[config.mk]
export PLATFORM = asap7
export DESIGN_NAME = pipeline_stall_controller_flat
export DESIGN_NICKNAME = d
export VERILOG_FILES = /design/src/rtl/pipeline_stall_controller_pkg.sv /design/src/rtl/pipeline_stall_controller_if.sv /design/src/rtl/pipeline_stall_controller_hazard_detect.sv /design/src/rtl/pipeline_stall_controller.sv /design/src/flat_wrapper.sv
export SDC_FILE = /design/constraint.sdc
export NUM_CORES = 1
export LEC_CHECK = 0
export ABC_AREA = 0
export BUFFER_PORTS_ARGS = -buffer_cell BUFx4_ASAP7_75t_R
export CAP_MARGIN = 40
export CORE_UTILIZATION = 60
export CORNER = BC
export CTS_CLUSTER_DIAMETER = 30
export DETAILED_ROUTE_END_ITERATION = 16
export PLACE_DENSITY = 0.87
export SLEW_MARGIN = 5
export SYNTH_ARGS = -nofsm -noshare
export SYNTH_HDL_FRONTEND = slang
export SYNTH_SLANG_ARGS = --single-unit
[constraint.sdc]
# times in ps, capacitances in fF
create_clock -name clk -period 630 [get_ports clk]
set_clock_uncertainty 15 [all_clocks]
set_input_delay 126 -clock clk [delete_from_list [all_inputs] [get_ports clk]]
set_output_delay 126 -clock clk [all_outputs]
set_load 5 [all_outputs]
[src/rtl/pipeline_stall_controller_pkg.sv]
// Shared pipeline constants: FSM encoding, register-zero number, timeout default
// and the packed bundle of pipeline-register control outputs.
package pipeline_stall_controller_pkg;

    localparam logic [0:0] ST_RUN      = 1'b0;
    localparam logic [0:0] ST_MEM_WAIT = 1'b1;

    localparam logic [4:0] REG_ZERO            = 5'd0;
    localparam int         MEM_TIMEOUT_DEFAULT = 16;
    localparam int         WAIT_W              = 8;

    typedef struct packed {
        logic pc_we;
        logic ifid_we;
        logic idex_we;
        logic exmem_we;
        logic ifid_flush;
        logic idex_bubble;
        logic memwb_bubble;
    } ctrl_t;

    localparam ctrl_t CTRL_NORMAL   = '{1'b1, 1'b1, 1'b1, 1'b1, 1'b0, 1'b0, 1'b0};
    localparam ctrl_t CTRL_MEM_HOLD = '{1'b0, 1'b0, 1'b0, 1'b0, 1'b0, 1'b0, 1'b1};
    localparam ctrl_t CTRL_BRANCH   = '{1'b1, 1'b1, 1'b1, 1'b1, 1'b1, 1'b1, 1'b0};
    localparam ctrl_t CTRL_LOAD_USE = '{1'b0, 1'b0, 1'b1, 1'b1, 1'b0, 1'b1, 1'b0};

endpackage

[src/rtl/pipeline_stall_controller_if.sv]
// Hazard inputs from the ID/EX/MEM stages and the pipeline-register controls
// returned to them; master is the pipeline side, slave the stall controller.
interface pipeline_stall_controller_if;
    logic [4:0] IDRs;
    logic [4:0] IDRt;
    logic       IDUsesRt;
    logic       EXMemRead;
    logic [4:0] EXDest;
    logic       BranchTaken;
    logic       MemReq;
    logic       MemReady;

    logic       PCWriteEnable;
    logic       IFIDWriteEnable;
    logic       IDEXWriteEnable;
    logic       EXMEMWriteEnable;
    logic       IFIDFlush;
    logic       IDEXBubble;
    logic       MEMWBBubble;

    modport master (
        output IDRs, IDRt, IDUsesRt, EXMemRead, EXDest, BranchTaken, MemReq, MemReady,
        input  PCWriteEnable, IFIDWriteEnable, IDEXWriteEnable, EXMEMWriteEnable,
        input  IFIDFlush, IDEXBubble, MEMWBBubble
    );

    modport slave (
        input  IDRs, IDRt, IDUsesRt, EXMemRead, EXDest, BranchTaken, MemReq, MemReady,
        output PCWriteEnable, IFIDWriteEnable, IDEXWriteEnable, EXMEMWriteEnable,
        output IFIDFlush, IDEXBubble, MEMWBBubble
    );
endinterface

[src/rtl/pipeline_stall_controller_hazard_detect.sv]
// Combinational load-use detector: a load in EX whose destination feeds the
// instruction in ID. Writes to register zero never create a dependency.
module hazard_detect
    import pipeline_stall_controller_pkg::*;
(
    input  logic [4:0] IDRs,
    input  logic [4:0] IDRt,
    input  logic       IDUsesRt,
    input  logic       EXMemRead,
    input  logic [4:0] EXDest,
    output logic       LoadUse
);

    logic [4:0] rs_bit_eq;
    logic [4:0] rt_bit_eq;

    generate
        for (genvar gi = 0; gi < 5; gi++) begin : g_cmp
            assign rs_bit_eq[gi] = ~(EXDest[gi] ^ IDRs[gi]);
            assign rt_bit_eq[gi] = ~(EXDest[gi] ^ IDRt[gi]);
        end
    endgenerate

    logic rs_match;
    logic rt_match;

    assign rs_match = &rs_bit_eq;
    assign rt_match = IDUsesRt & (&rt_bit_eq);
    assign LoadUse  = EXMemRead & (EXDest != REG_ZERO) & (rs_match | rt_match);

endmodule

[src/rtl/pipeline_stall_controller.sv]
// Pipeline stall/flush controller: memory hold > taken branch > load-use,
// with a bounded data-memory wait that is abandoned via a sticky MemTimeout.
module pipeline_stall_controller
    import pipeline_stall_controller_pkg::*;
#(
    parameter int MEM_TIMEOUT = MEM_TIMEOUT_DEFAULT
) (
    input  logic                          clk,
    input  logic                          Reset,
    pipeline_stall_controller_if.slave    bus,
    output logic                          MemTimeout,
    output logic [31:0]                   StallCycles,
    output logic [15:0]                   FlushCount
);

    logic              load_use;
    logic              mem_ready_eff;
    logic              mem_hold;
    ctrl_t             ctrl;

    logic [0:0]        state_reg;
    logic [0:0]        state_next;
    logic [WAIT_W-1:0] wait_count_reg;
    logic [WAIT_W-1:0] wait_count_next;
    logic              mem_timeout_reg;
    logic              mem_timeout_next;
    logic [31:0]       stall_cycles_reg;
    logic [15:0]       flush_count_reg;

    hazard_detect u_hazard_detect (
        .IDRs      (bus.IDRs),
        .IDRt      (bus.IDRt),
        .IDUsesRt  (bus.IDUsesRt),
        .EXMemRead (bus.EXMemRead),
        .EXDest    (bus.EXDest),
        .LoadUse   (load_use)
    );

    // Once the wait has been abandoned, the memory is treated as always ready.
    assign mem_ready_eff = bus.MemReady | mem_timeout_reg;
    assign mem_hold      = bus.MemReq & ~mem_ready_eff;

    always_comb begin
        ctrl = CTRL_NORMAL;
        if (!Reset) begin
            if (mem_hold)
                ctrl = CTRL_MEM_HOLD;
            else if (bus.BranchTaken)
                ctrl = CTRL_BRANCH;
            else if (load_use)
                ctrl = CTRL_LOAD_USE;
        end
    end

    assign bus.PCWriteEnable    = ctrl.pc_we;
    assign bus.IFIDWriteEnable  = ctrl.ifid_we;
    assign bus.IDEXWriteEnable  = ctrl.idex_we;
    assign bus.EXMEMWriteEnable = ctrl.exmem_we;
    assign bus.IFIDFlush        = ctrl.ifid_flush;
    assign bus.IDEXBubble       = ctrl.idex_bubble;
    assign bus.MEMWBBubble      = ctrl.memwb_bubble;

    always_comb begin
        state_next       = state_reg;
        wait_count_next  = wait_count_reg;
        mem_timeout_next = mem_timeout_reg;
        case (state_reg)
            ST_RUN: begin
                if (mem_hold) begin
                    state_next      = ST_MEM_WAIT;
                    wait_count_next = 8'd1;
                end
            end
            default: begin
                if (!mem_hold) begin
                    state_next      = ST_RUN;
                    wait_count_next = '0;
                end else if (wait_count_reg == WAIT_W'(MEM_TIMEOUT)) begin
                    state_next       = ST_RUN;
                    wait_count_next  = '0;
                    mem_timeout_next = 1'b1;
                end else begin
                    wait_count_next = wait_count_reg + 8'd1;
                end
            end
        endcase
    end

    always_ff @(posedge clk) begin
        if (Reset) begin
            state_reg        <= ST_RUN;
            wait_count_reg   <= '0;
            mem_timeout_reg  <= 1'b0;
            stall_cycles_reg <= '0;
            flush_count_reg  <= '0;
        end else begin
            state_reg       <= state_next;
            wait_count_reg  <= wait_count_next;
            mem_timeout_reg <= mem_timeout_next;
            if (!ctrl.pc_we)
                stall_cycles_reg <= stall_cycles_reg + 32'd1;
            if (ctrl.ifid_flush)
                flush_count_reg <= flush_count_reg + 16'd1;
        end
    end

    assign MemTimeout  = mem_timeout_reg;
    assign StallCycles = stall_cycles_reg;
    assign FlushCount  = flush_count_reg;

endmodule

[src/flat_wrapper.sv]
// flat-port wrapper written by rule: the top's interface ports become plain ports
module pipeline_stall_controller_flat import pipeline_stall_controller_pkg::*;
#(
    parameter int MEM_TIMEOUT = MEM_TIMEOUT_DEFAULT
)
  (clk, Reset, MemTimeout, StallCycles, FlushCount, bus_IDRs, bus_IDRt, bus_IDUsesRt, bus_EXMemRead, bus_EXDest, bus_BranchTaken, bus_MemReq, bus_MemReady, bus_PCWriteEnable, bus_IFIDWriteEnable, bus_IDEXWriteEnable, bus_EXMEMWriteEnable, bus_IFIDFlush, bus_IDEXBubble, bus_MEMWBBubble);
  pipeline_stall_controller_if bus_i ();
  input  logic clk;
  input  logic Reset;
  output logic MemTimeout;
  output logic [31:0] StallCycles;
  output logic [15:0] FlushCount;
  input wire logic [$bits(bus_i.IDRs)-1:0] bus_IDRs;
  input wire logic [$bits(bus_i.IDRt)-1:0] bus_IDRt;
  input wire logic [$bits(bus_i.IDUsesRt)-1:0] bus_IDUsesRt;
  input wire logic [$bits(bus_i.EXMemRead)-1:0] bus_EXMemRead;
  input wire logic [$bits(bus_i.EXDest)-1:0] bus_EXDest;
  input wire logic [$bits(bus_i.BranchTaken)-1:0] bus_BranchTaken;
  input wire logic [$bits(bus_i.MemReq)-1:0] bus_MemReq;
  input wire logic [$bits(bus_i.MemReady)-1:0] bus_MemReady;
  output wire logic [$bits(bus_i.PCWriteEnable)-1:0] bus_PCWriteEnable;
  output wire logic [$bits(bus_i.IFIDWriteEnable)-1:0] bus_IFIDWriteEnable;
  output wire logic [$bits(bus_i.IDEXWriteEnable)-1:0] bus_IDEXWriteEnable;
  output wire logic [$bits(bus_i.EXMEMWriteEnable)-1:0] bus_EXMEMWriteEnable;
  output wire logic [$bits(bus_i.IFIDFlush)-1:0] bus_IFIDFlush;
  output wire logic [$bits(bus_i.IDEXBubble)-1:0] bus_IDEXBubble;
  output wire logic [$bits(bus_i.MEMWBBubble)-1:0] bus_MEMWBBubble;
  assign bus_i.IDRs = bus_IDRs;
  assign bus_i.IDRt = bus_IDRt;
  assign bus_i.IDUsesRt = bus_IDUsesRt;
  assign bus_i.EXMemRead = bus_EXMemRead;
  assign bus_i.EXDest = bus_EXDest;
  assign bus_i.BranchTaken = bus_BranchTaken;
  assign bus_i.MemReq = bus_MemReq;
  assign bus_i.MemReady = bus_MemReady;
  assign bus_PCWriteEnable = bus_i.PCWriteEnable;
  assign bus_IFIDWriteEnable = bus_i.IFIDWriteEnable;
  assign bus_IDEXWriteEnable = bus_i.IDEXWriteEnable;
  assign bus_EXMEMWriteEnable = bus_i.EXMEMWriteEnable;
  assign bus_IFIDFlush = bus_i.IFIDFlush;
  assign bus_IDEXBubble = bus_i.IDEXBubble;
  assign bus_MEMWBBubble = bus_i.MEMWBBubble;
  pipeline_stall_controller #(.MEM_TIMEOUT(MEM_TIMEOUT)) u_core (.clk(clk), .Reset(Reset), .bus(bus_i), .MemTimeout(MemTimeout), .StallCycles(StallCycles), .FlushCount(FlushCount));
endmodule
# ---- Yosys cells after proc, flatten, opt, wreduce, memory -nomap -nowiden
# Cells that the tools add are included.
# Widths: inputs -> output; s select.
dict set report word_totals {
  reg_bits 58
  romBits 0
  memories 0
  elab_cells 53
  ramBits 0
  output_inout_bits 56
  latchBits 0
  input_bits 22
}
dict set report classes {
  n_addsub 3
  multipliers 0
  n_lt_le_gt_ge 0
  reduce_logical 5
  n_eq_ne 1
  bitwise_logic 27
  mux 12
  shift 0
  div_mod_pow 0
}
# operator n
set ops {}
lappend ops {{$add 32x1->32 const B} 1}
lappend ops {{$mux 8} 4}
lappend ops {{$mux 7} 4}
lappend ops {{$add 16x1->16 const B} 1}
lappend ops {{$not 1->1} 11}
lappend ops {{$reduce_and 5->1} 2}
lappend ops {{$xor 1x1->1} 10}
lappend ops {{$add 8x1->8 const B} 1}
lappend ops {{$eq 8x5->1 const B} 1}
lappend ops {{$reduce_bool 5->1} 1}
lappend ops {{$and 1x1->1} 4}
lappend ops {{$mux 1} 4}
lappend ops {{$reduce_and 3->1} 1}
lappend ops {{$or 1x1->1} 2}
lappend ops {{$reduce_bool 2->1} 1}

# ---- Logic depth before layout (Yosys ltp)
# Gate-level depths: netlist (run 1).
dict set report logic_depth {
  depth_word 10
  ltp_mapped 8
  mapped_depth_nobuf 7
}

# ---- Hierarchy
# Synthesis (run 1) repeated with hierarchy kept, for this count alone.
dict set report unflattened {
  hier_cells 382
  area_unflattened_um2 47.575
}
# module area_each_um2 cells_each instances seq_area_each_um2
set modules_own_cells {}
lappend modules_own_cells {pipeline_stall_controller 45.373 367 1 16.913}
lappend modules_own_cells {hazard_detect 2.202 15 1 0.000}

# ---- Worst setup path after synthesis (run 1)
# Ideal clock, no wire load.
dict set report synth_timing {
  kind {input to output}
  startpoint {in bus_MemReady}
  endpoint {out bus_PCWriteEnable}
  path_slack_ps 192.5
  n_path_buf 2
  required_ps 489.0
  cell_stages 7
  t_arrival_ps 296.5
  path_cell_list {INVx1 > AND3x1 > NAND2x1 > OAI21x1 > INVx1 > BUFx2 > BUFx2}
}
dict set report synth_via {
  elab_chain_cells 5
}
# element line_no
set synth_lines {}
lappend synth_lines {{from (decl)} flat_wrapper.sv:20} ;# input wire logic [$bits(bus_i.MemReady)-1:0] bus_MemReady;
lappend synth_lines {{$or 1x1->1} pipeline_stall_controller.sv:40} ;# assign mem_ready_eff = bus.MemReady | mem_timeout_reg;
lappend synth_lines {{$not 1->1} pipeline_stall_controller.sv:41} ;# assign mem_hold = bus.MemReq & ~mem_ready_eff;
lappend synth_lines {{$and 1x1->1} pipeline_stall_controller.sv:41}
lappend synth_lines {{$mux 7} pipeline_stall_controller.sv:46} ;# if (mem_hold)
lappend synth_lines {{$mux 7} pipeline_stall_controller.sv:45} ;# if (!Reset) begin
lappend synth_lines {{to (decl)} flat_wrapper.sv:21} ;# output wire logic [$bits(bus_i.PCWriteEnable)-1:0] bus_PCWriteEnable;
# Every way passes these cells.

# ---- Worst setup path after layout (run 1)
dict set report layout_timing {
  startpoint {in bus_EXDest[3]}
  endpoint {out bus_IFIDWriteEnable}
}
dict set report layout_via {
  elab_chain_cells 10
  elab_cells_between_ends 15
  cone_classes {4 x mux; 8 x bitwise; 3 x reduce/logical}
}
# element line_no
set layout_lines {}
lappend layout_lines {{from (decl)} flat_wrapper.sv:17} ;# input wire logic [$bits(bus_i.EXDest)-1:0] bus_EXDest;
lappend layout_lines {{$xor 1x1->1} pipeline_stall_controller_hazard_detect.sv:20} ;# assign rt_bit_eq[gi] = ~(EXDest[gi] ^ IDRt[gi]);
lappend layout_lines {{$not 1->1} pipeline_stall_controller_hazard_detect.sv:20}
lappend layout_lines {{$reduce_and 5->1} pipeline_stall_controller_hazard_detect.sv:28} ;# assign rt_match = IDUsesRt & (&rt_bit_eq);
lappend layout_lines {{$and 1x1->1} pipeline_stall_controller_hazard_detect.sv:28}
lappend layout_lines {{$or 1x1->1} pipeline_stall_controller_hazard_detect.sv:29} ;# assign LoadUse = EXMemRead & (EXDest != REG_ZERO) & (rs_match | rt_match);
lappend layout_lines {{$and 1x1->1 *} pipeline_stall_controller_hazard_detect.sv:29}
lappend layout_lines {{$mux 7 *} pipeline_stall_controller.sv:50} ;# else if (load_use)
lappend layout_lines {{$mux 7 *} pipeline_stall_controller.sv:48} ;# else if (bus.BranchTaken)
lappend layout_lines {{$mux 7 *} pipeline_stall_controller.sv:46}
lappend layout_lines {{$mux 7 *} pipeline_stall_controller.sv:45}
lappend layout_lines {{to (decl)} flat_wrapper.sv:22} ;# output wire logic [$bits(bus_i.IFIDWriteEnable)-1:0] bus_IFIDWriteEnable;
# Every way passes the cells marked *; elsewhere a longest branch is shown, timed or not.

==> out/results.ini, run 1 <==
[floorplanning]
die_w_microns = 10.9
die_h_microns = 10.9
die_area_sq_um = 118
core-area_sq_um = 76.0
num_rows = 32
initial_utilization_pct = 62.0
io_pins = 78

[drt]
wl_microns = 916
first_iter_violations = 91
drc = 0
via_per_inst = 6.90
antenna_left = 0
first_pass_iters = 3
wl_per_cell_microns = 1.73
vias = 3649

[logic_synthesis]
synth_area_leader_cell = DFFHQNx1
synth-xor-area-share_pct = 5.78
postSynthCellCount = 385
synth_compound_gate_area_share_pct = 18.5
ys_seq_area_share_pct = 35.8
synth.top_cell.area_share_pct = 35.8
synthAdderAreaFrac_pct = 0
synth-seq-cells = 58
synth.area.top_cells = DFFHQNx1, INVx1, OR3x1
yosys.cell_types.count = 29
syn_area_sq_um = 47.2
postSynthAreaPerCell_sq_um = 0.123
synth_warnings = 1
syn_nets = 407
synth-simple-area-share_pct = 31.1
synth_comb_area_leader = simple AND/OR/NAND/NOR gates

[sta]
final_hold_viol_count = 0
hold_slack_ps = 25.8
max_freq_ghz = 2.01
finalCritPeriodShare_pct = 78.8
fin_setup_tns_ps = 0
period_needed_ps = 496
slew_headroom_pct = 72.8
rsz0062_at_grt = false
setup_viol = 0
worst_slew_pin_slew_ps = 87.2
final_max_slew_viol_count = 0

[job]
cap_viol_max_count = 0

[placed_design]
routabilityCongestion = 0.549
port_buffers = 77
dp_hpwl_microns = 670

[worst_setup_path]
reg2reg_depth = 6
path_max_fanout = 35
worst-endpoint-required_ps = 489
crit_buf_inv = 5
worst_ep_arrival_time_ps = 355
path_cells = BUFx4 > XOR2x2 > OR5x1 > OA21x2 > OAI21x1 > BUFx3 > INVx1 > BUFx3 > BUFx4
crit_path_top_delay_cell = BUFx4
slowest_delay_ps = 40
cp-end-kind = output port
start_kind = primary input
worstSetupPathType = primary input to output port
path_depth = 9
crit_family = buffers and inverters

[power]
peakVddDrop_mv = 2.05
power.density_mw_per_mm2 = 5210
p_leak_uw = 0.0379

[clock_network]
cts_resized = 0
cts_tree = built
cts_root_buf = BUFx2
clk_pin_slew_ps = 23
cts_setup_buffers = 0
clock_latency_ps = 45
numCtsBuffers = 9
cts-htree-levels = 3
cts.sinks = 58
clock_path_buffers = 2
cts_hold_buf = 0

[grt]
grt_pass1_vias = 3519
grt_first_pass_wirelength_microns = 1540
overflow = 0
track_usage_pct = 9.59
grt_max_degree = 47

[layout]
antennaDiodeCount = 0
drive_gt1_share_pct = 34.4
synthToLayoutAreaGrowth_pct = 23.2
final_nets = 482
largest_register_ffs = 32
fillers = 387

[min_path]
hold_path_depth = 1
hold_class = flop to flop

[run_status]
outcome = completed

-- layer usage --
| metal | routed length [microns] | part of all wire, % | track usage (%) |
|---|---|---|---|
| M2 | 337 | 37 | 20.6 |
| M3 | 445 | 49 | 19.0 |
| M4 | 104 | 11 | 3.98 |
| M5 | 28 | 3.1 | 3.26 |
| M6 | 0 | 0 | 0 |
| M7 | 0 | 0 | 0 |
-- power by group --
group	switching [uW]	leakage [uW]	total (uW)	internal (uW)
sequential	1.03	0.00956	140	139
clock	54.9	0.00180	137	81.9
combinational	13.6	0.0266	26.7	13.0
-- cell usage in the layout (no fill, tap or decap), drive strengths merged, types with 4 or more instances in the layout --
master | synthesis | layout
AOI21 | 8 | 8
INV | 68 | 69
OR5 | 6 | 6
OA31 | 6 | 6
NAND2 | 14 | 14
XOR2 | 9 | 9
NOR2 | 14 | 14
AND5 | 4 | 4
AND4 | 10 | 10
DFFHQN | 58 | 58
OAI21 | 15 | 15
AND3 | 27 | 27
BUF | 16 | 95
AOI211 | 4 | 4
OR3 | 34 | 34
XNOR2 | 8 | 8
OA21 | 12 | 12
AND2 | 11 | 11
AO21 | 15 | 15
OR4 | 24 | 24
OR2 | 11 | 11
-- per-stage QoR --
stage	setup WS (ps)	util [%]	cell area (sq um)	power, uW	instances
floorplan	192	-	47.2	164	385
global placement	145	73.6	56.0	172	513
detailed placement	144	73.6	56.0	172	513
CTS	143	76.5	58.1	303	529
global route	133	76.5	58.1	309	529
finish	134	76.5	58.1	303	529
-- worst register-to-register path, stage delays in order, from the launching register on --
cell and delay, ps:
DFFHQNx1 52, OR5x1 48, OR4x1 56, OR4x1 48, OR3x2 35, OR4x1 29, AO21x1 16
-- Yosys cell counts, drive strengths merged --
master / count
AOI21: 8
AO211: 1
OA211: 2
OA31: 6
AOI211: 4
NAND2: 14
AO31: 2
BUF: 16
AO32: 1
DFFHQN: 58
OA21: 12
INV: 68
XNOR2: 8
OR4: 24
NOR3: 2
XOR2: 9
OR5: 6
AND4: 10
OR3: 34
AO221: 2
OAI21: 15
AO21: 15
AND2: 11
AND3: 27
AND5: 4
AO33: 1
OR2: 11
NOR2: 14
-- cell type report --
type	instances	area (sq um)	area share, %
Timing Repair Buffer	80	8.12	14.0
Inverter	68	2.97	5.12
Clock buffer	15	2.07	3.56
Clock inverter	1	0.0729	0.125
Tap cell	64	1.87	3.21
Sequential cell	58	16.9	29.1
Multi-Input combinational cell	243	26.1	44.9
-- worst paths after layout --
kind | start | end | slack, ps
min | u_core.StallCycles[22] | u_core.StallCycles[22] | 26
min reg2reg | u_core.StallCycles[22] | u_core.StallCycles[22] | 26
max reg2reg | u_core.StallCycles[2] | u_core.StallCycles[27] | 332
max | bus_EXDest[3] | bus_IFIDWriteEnable | 134
-- logic make-up after synthesis --
family          Yosys count
compound gates           69
xor+xnor                 17
buf+inv                  84
flops                    58
simple gates            157
Power figures use the tool's default switching activity.
==> inputs of run 2 (changes only) <==
--- a/config.mk
+++ b/config.mk
@@ -8,11 +8,11 @@
 export ABC_AREA = 0
 export BUFFER_PORTS_ARGS = -buffer_cell BUFx4_ASAP7_75t_R
 export CAP_MARGIN = 40
-export CORE_UTILIZATION = 60
+export CORE_UTILIZATION = 56
 export CORNER = BC
 export CTS_CLUSTER_DIAMETER = 30
 export DETAILED_ROUTE_END_ITERATION = 16
-export PLACE_DENSITY = 0.87
+export PLACE_DENSITY = 0.82
 export SLEW_MARGIN = 5
 export SYNTH_ARGS = -nofsm -noshare
 export SYNTH_HDL_FRONTEND = slang
==> constraint.sdc (replaced) <==
# times in ps, capacitances in fF
create_clock -name clk -period 480 [get_ports clk]
set_clock_uncertainty 15 [all_clocks]
set_input_delay 96 -clock clk [delete_from_list [all_inputs] [get_ports clk]]
set_output_delay 96 -clock clk [all_outputs]
set_load 5 [all_outputs]
==> run 2 against run 1 <==
Net effect: power increased by 30%; via count decreased by 0.55%; die area increased by 5.8%; core utilization decreased by 4.9 points; critical endpoint is now bus_PCWriteEnable; largest power group unchanged.
==> out/results.ini, run 2 (same netlist as run 1, synthesis figures left out) <==
[run_status]
outcome = completed

[floorplanning]
die_h_microns = 11.2  ; +2.9%
core-area_sq_um = 81.3  ; +6.9%
initial_utilization_pct = 58.0  ; -4.0 points
die_area_sq_um = 125  ; +5.8%
die_w_microns = 11.2  ; +2.9%
io_pins = 78  ; unchanged
num_rows = 33  ; +3.1%

[clock_network]
numCtsBuffers = 9  ; unchanged
cts-htree-levels = 3  ; unchanged
clock_latency_ps = 45  ; about the same
cts_setup_buffers = 0  ; unchanged
cts_root_buf = BUFx2
cts_resized = 0  ; unchanged
cts.sinks = 58  ; unchanged
clk_pin_slew_ps = 22  ; about the same
cts_hold_buf = 0  ; unchanged
clock_path_buffers = 2  ; unchanged
cts_tree = built

[drt]
first_iter_violations = 103  ; +13%
via_per_inst = 6.83  ; -0.92%
first_pass_iters = 4  ; +1
antenna_left = 0  ; unchanged
drc = 0  ; unchanged
vias = 3629  ; -0.55%
wl_per_cell_microns = 1.67  ; -3.6%
wl_microns = 886  ; -3.3%

[placed_design]
place_ws_ps = 102  ; -41.9 ps
port_buffers = 77  ; unchanged
routabilityCongestion = 0.535  ; -2.6%
place_area_sq_um = 56.1  ; +0.10%
dp_hpwl_microns = 658  ; -1.7%

[power]
power.density_mw_per_mm2 = 6790  ; +30%
p_leak_uw = 0.0379  ; -0.11%
peakVddDrop_mv = 2.93  ; +43%

[layout]
layout_common_cells = BUFx4, INVx1, DFFHQNx1
finalInstanceArea_sq_um = 58.2  ; about the same
final_nets = 482  ; unchanged
fillers = 443  ; +14%
antennaDiodeCount = 0  ; unchanged
layout.cells.most_common = BUFx4
synthToLayoutAreaGrowth_pct = 23.3  ; about the same
largest_register_ffs = 32  ; unchanged
drive_gt1_share_pct = 34.4  ; unchanged

[sta]
rsz0062_at_grt = false
period_needed_ps = 377
fin_setup_tns_ps = 0  ; unchanged
setup_viol = 0  ; unchanged
fin_ws_ps = 103  ; -30.1 ps
final_max_slew_viol_count = 0  ; unchanged
finalCritPeriodShare_pct = 78.4
max_freq_ghz = 2.66
slew_headroom_pct = 69.5  ; -3.2 points
final_hold_viol_count = 0  ; unchanged
worst_slew_pin_slew_ps = 97.5  ; +10.3 ps

[worst_setup_path]
cp-end-kind = output port
start_kind = primary input
worst_ep_arrival_time_ps = 266  ; -90 ps
path_max_fanout = 24  ; -31%
worst-endpoint-required_ps = 369  ; -120 ps
worstSetupPathType = primary input to output port
reg2reg_depth = 6  ; unchanged

[job]
cap_viol_max_count = 0  ; unchanged

[grt]
overflow = 0  ; unchanged
grt-busiest-layer = M2
use_m4_pct = 3.70  ; -0.28 points
grt_use_m2_pct = 18.9  ; -1.8 points
grt_pass1_vias = 3487  ; -0.91%
grt_first_pass_wirelength_microns = 1480  ; -3.8%
grt_max_degree = 47  ; unchanged
track_usage_pct = 8.95  ; -0.64 points
m3_usage_pct = 17.7  ; -1.2 points

[min_path]
hold_path_depth = 1  ; unchanged
hold_class = flop to flop

-- run 2: changes by cell type in the layout (fill, tap and decap cells not counted) --
| cell | previous run | this run |
|---|---|---|
| BUFx12 | 1 | 3 |
| BUFx2 | 10 | 9 |
| BUFx24 | 2 | 1 |
-- run 2: area by class of cell --
cell class	instances	area, sq um	area share [%]
multi-input combinational	243	26.1	44.9
clock inverter	1	0.0729	0.125
sequential	58	16.9	29.1
timing repair buffer	80	8.12	14.0
clock buffer	15	2.03	3.48
tap	66	1.92	3.31
inverter	68	2.97	5.11
-- run 2: routing by layer --
layer	vias to the layer above	wire (microns)
M5	0	33
M1	1478	-
M4	42	100
M6	0	0
M2	1884	323
M3	225	428
M7	-	0
-- run 2: power by group --
| part | leakage (uW) | internal, uW | total [uW] | switching [uW] |
|---|---|---|---|---|
| Combinational | 0.0266 | 17.1 | 34.8 | 17.7 |
| Clock | 0.00176 | 105 | 177 | 71.4 |
| Sequential | 0.00956 | 182 | 183 | 1.37 |
| Total | 0.0379 | 304 | 395 | 90.5 |
-- run 2: path summary, 6_finish.rpt --
check                    startpoint                endpoint  slack (ps)
max                   bus_EXDest[3]       bus_PCWriteEnable         103
min          u_core.StallCycles[22]  u_core.StallCycles[22]          26
max reg2reg   u_core.StallCycles[2]  u_core.StallCycles[27]         184
min reg2reg  u_core.StallCycles[22]  u_core.StallCycles[22]          26
-- run 2: worst max-delay path, cell delays in order --
cell	delay [ps]
BUFx4	17
XOR2x2	19
OR5x1	32
OA21x2	17
OAI21x1	10
BUFx3	28
INVx1	16
BUFx4	26
-- run 2: per-stage QoR --
step	util (%)	total power, uW	std cells	hold WS [ps]
after CTS	71.5	395	531	25.6
after global placement	68.9	225	515	24.3
final	71.5	395	531	25.9
after detailed placement	68.9	226	515	25.3
after global routing	71.5	403	531	26.8
after floorplan	-	215	385	22.6
==> inputs of run 3 (changes only) <==
==> constraint.sdc (replaced) <==
# times in ps, capacitances in fF
create_clock -name clk -period 390 [get_ports clk]
set_clock_uncertainty 15 [all_clocks]
set_input_delay 78 -clock clk [delete_from_list [all_inputs] [get_ports clk]]
set_output_delay 78 -clock clk [all_outputs]
set_load 5 [all_outputs]
==> run 3 against run 2 <==
Net effect: combinational power up 23%; setup slack worse by 32 ps; register-to-register slack worse by 90 ps; sequential share of layout area rose by 0.14 points; critical endpoint is now bus_IFIDWriteEnable; largest cell class unchanged; core utilization decreased by 0.34 points; sequential cell count unchanged; wire length decreased by 1.6%; count of clock-buffer cells in the layout decreased by 1.
==> out/results.ini, run 3 (same netlist as run 1, synthesis figures left out) <==
[power]
internal_power_uw = 348  ; +14%
pwr-share-clk_pct = 41.4  ; -3.4 points
peakVddDrop_mv = 3.17  ; +8.3%
p_switching_uw = 110  ; +22%
power.density_mw_per_mm2 = 7910  ; +17%
p_leak_uw = 0.0376  ; -0.85%
p_sw_share_pct = 24.1  ; +1.2 points
p_comb_share_pct = 9.3  ; +0.5 points
seqPwrFrac_pct = 49.2  ; +2.8 points

[sta]
final_max_slew_viol_count = 0  ; unchanged
slew_headroom_pct = 67.3  ; -2.3 points
hold_slack_ps = 25.5  ; -0.394 ps
finalCritPeriodShare_pct = 81.6
rsz0062_at_grt = false
fin_setup_tns_ps = 0  ; unchanged
setup_viol = 0  ; unchanged
max_freq_ghz = 3.14
final_hold_viol_count = 0  ; unchanged
period_needed_ps = 318
fin_ws_ps = 71.8  ; -31.7 ps
worst_slew_pin_slew_ps = 105  ; +7.28 ps

[drt]
first_pass_iters = 4  ; unchanged
dr_wl_m4_microns = 83  ; -17%
drc = 0  ; unchanged
antenna_left = 0  ; unchanged
first_iter_violations = 97  ; -5.8%
vias = 3632  ; +0.083%
wirelength_m2_microns = 334  ; +3.4%
wl_per_cell_microns = 1.64  ; -1.6%
via_per_inst = 6.84  ; about the same
wl_microns = 872  ; -1.6%
wl_m3_microns = 424  ; -0.93%

[worst_setup_path]
worst-endpoint-required_ps = 297  ; -72 ps
worst_ep_arrival_time_ps = 225  ; -40 ps
slowest_delay_ps = 30  ; -2 ps
path_cells = BUFx4 > INVx1 > NAND2x1 > OAI21x1 > INVx1 > BUFx4
path_max_fanout = 21  ; -13%
cp-end-kind = output port
crit_path_top_delay_cell = NAND2x1
worstSetupPathType = primary input to output port
start_kind = primary input

[clock_network]
cts.sinks = 58  ; unchanged
clk_pin_slew_ps = 22  ; about the same
cts_root_buf = BUFx2
numCtsBuffers = 9  ; unchanged
cts-htree-levels = 3  ; unchanged
cts_resized = 0  ; unchanged
clock_latency_ps = 46  ; about the same
cts_hold_buf = 0  ; unchanged
cts_setup_buffers = 0  ; unchanged
clock_path_buffers = 2  ; unchanged
cts_tree = built

[layout]
final_nets = 482  ; unchanged
synthToLayoutAreaGrowth_pct = 22.7
layout_common_cells = BUFx4, INVx1, DFFHQNx1
drive_gt1_share_pct = 34.4  ; unchanged
fillers = 445  ; +0.45%
largest_register_ffs = 32  ; unchanged
seq_area_sq_um = 16.9  ; unchanged
multi_input_area_sq_um = 26.1  ; unchanged
fin_util_pct = 71.2  ; -0.34 points
layout.cells.most_common = BUFx4
antennaDiodeCount = 0  ; unchanged

[grt]
grt_pass1_vias = 3415  ; -2.1%
track_usage_pct = 8.78  ; -0.17 points
grt_max_degree = 42  ; -11%
grt_first_pass_wirelength_microns = 1450  ; -2.1%
overflow = 0  ; unchanged

[placed_design]
routabilityCongestion = 0.532  ; -0.54%
place_ws_ps = 67.8  ; -34.7 ps
dp_hpwl_microns = 657  ; -0.24%
port_buffers = 77  ; unchanged

[floorplanning]
die_h_microns = 11.2  ; unchanged
die_area_sq_um = 125  ; unchanged
die_w_microns = 11.2  ; unchanged
num_rows = 33  ; unchanged
io_pins = 78  ; unchanged
core-area_sq_um = 81.3  ; unchanged
initial_utilization_pct = 58.0  ; unchanged

[run_status]
outcome = completed

[job]
cap_viol_max_count = 0  ; unchanged

[min_path]
hold_class = flop to flop

run 3: layout make-up:
class | count | area share, %
Timing Repair Buffer | 80 | 14.0
Sequential cell | 58 | 29.2
Tap cell | 66 | 3.32
Clock inverter | 2 | 0.252
Multi-Input combinational cell | 243 | 45.1
Clock buffer | 14 | 2.90
Inverter | 68 | 5.14
run 3: through the flow:
stage                     total power (uW)  instances  instance area, sq um
after floorplan                        264        385                  47.2
after global placement                 277        515                  56.1
after detailed placement               278        515                  56.1
after CTS                              460        531                  57.9
after global routing                   469        531                  57.9
final                                  458        531                  57.9
run 3: final timing paths:
check        cells after the start  slack [ps]                     end              startpoint
min reg2reg                      1          25  u_core.StallCycles[22]  u_core.StallCycles[22]
max reg2reg                      6          94  u_core.StallCycles[27]   u_core.StallCycles[2]
max                              6          72     bus_IFIDWriteEnable                   Reset
min                              1          25  u_core.StallCycles[22]  u_core.StallCycles[22]
run 3: metal layers:
layer,share of wire (%),track usage [%],up-vias
M1,-,-,1478
M2,38,18.9,1912
M3,49,17.3,194
M4,9.5,3.70,48
M5,3.3,2.97,0
M6,0,0,0
M7,0,0,-
run 3: power groups by stage:
stage	Sequential (uW)	Clock (uW)	Combinational (uW)
final	226	190	42.8
after global routing	226	199	44.4
after CTS	226	191	42.9
after detailed placement	235	0	42.8
after global placement	235	0	42.6
after floorplan	234	0	30.1
run 3: worst max-delay path, delay by kind of cell:
family                 cells  cell delay [ps]
AO/OA/AOI/OAI              1               16
AND/OR/NAND/NOR            1               30
buffers and inverters      4               95
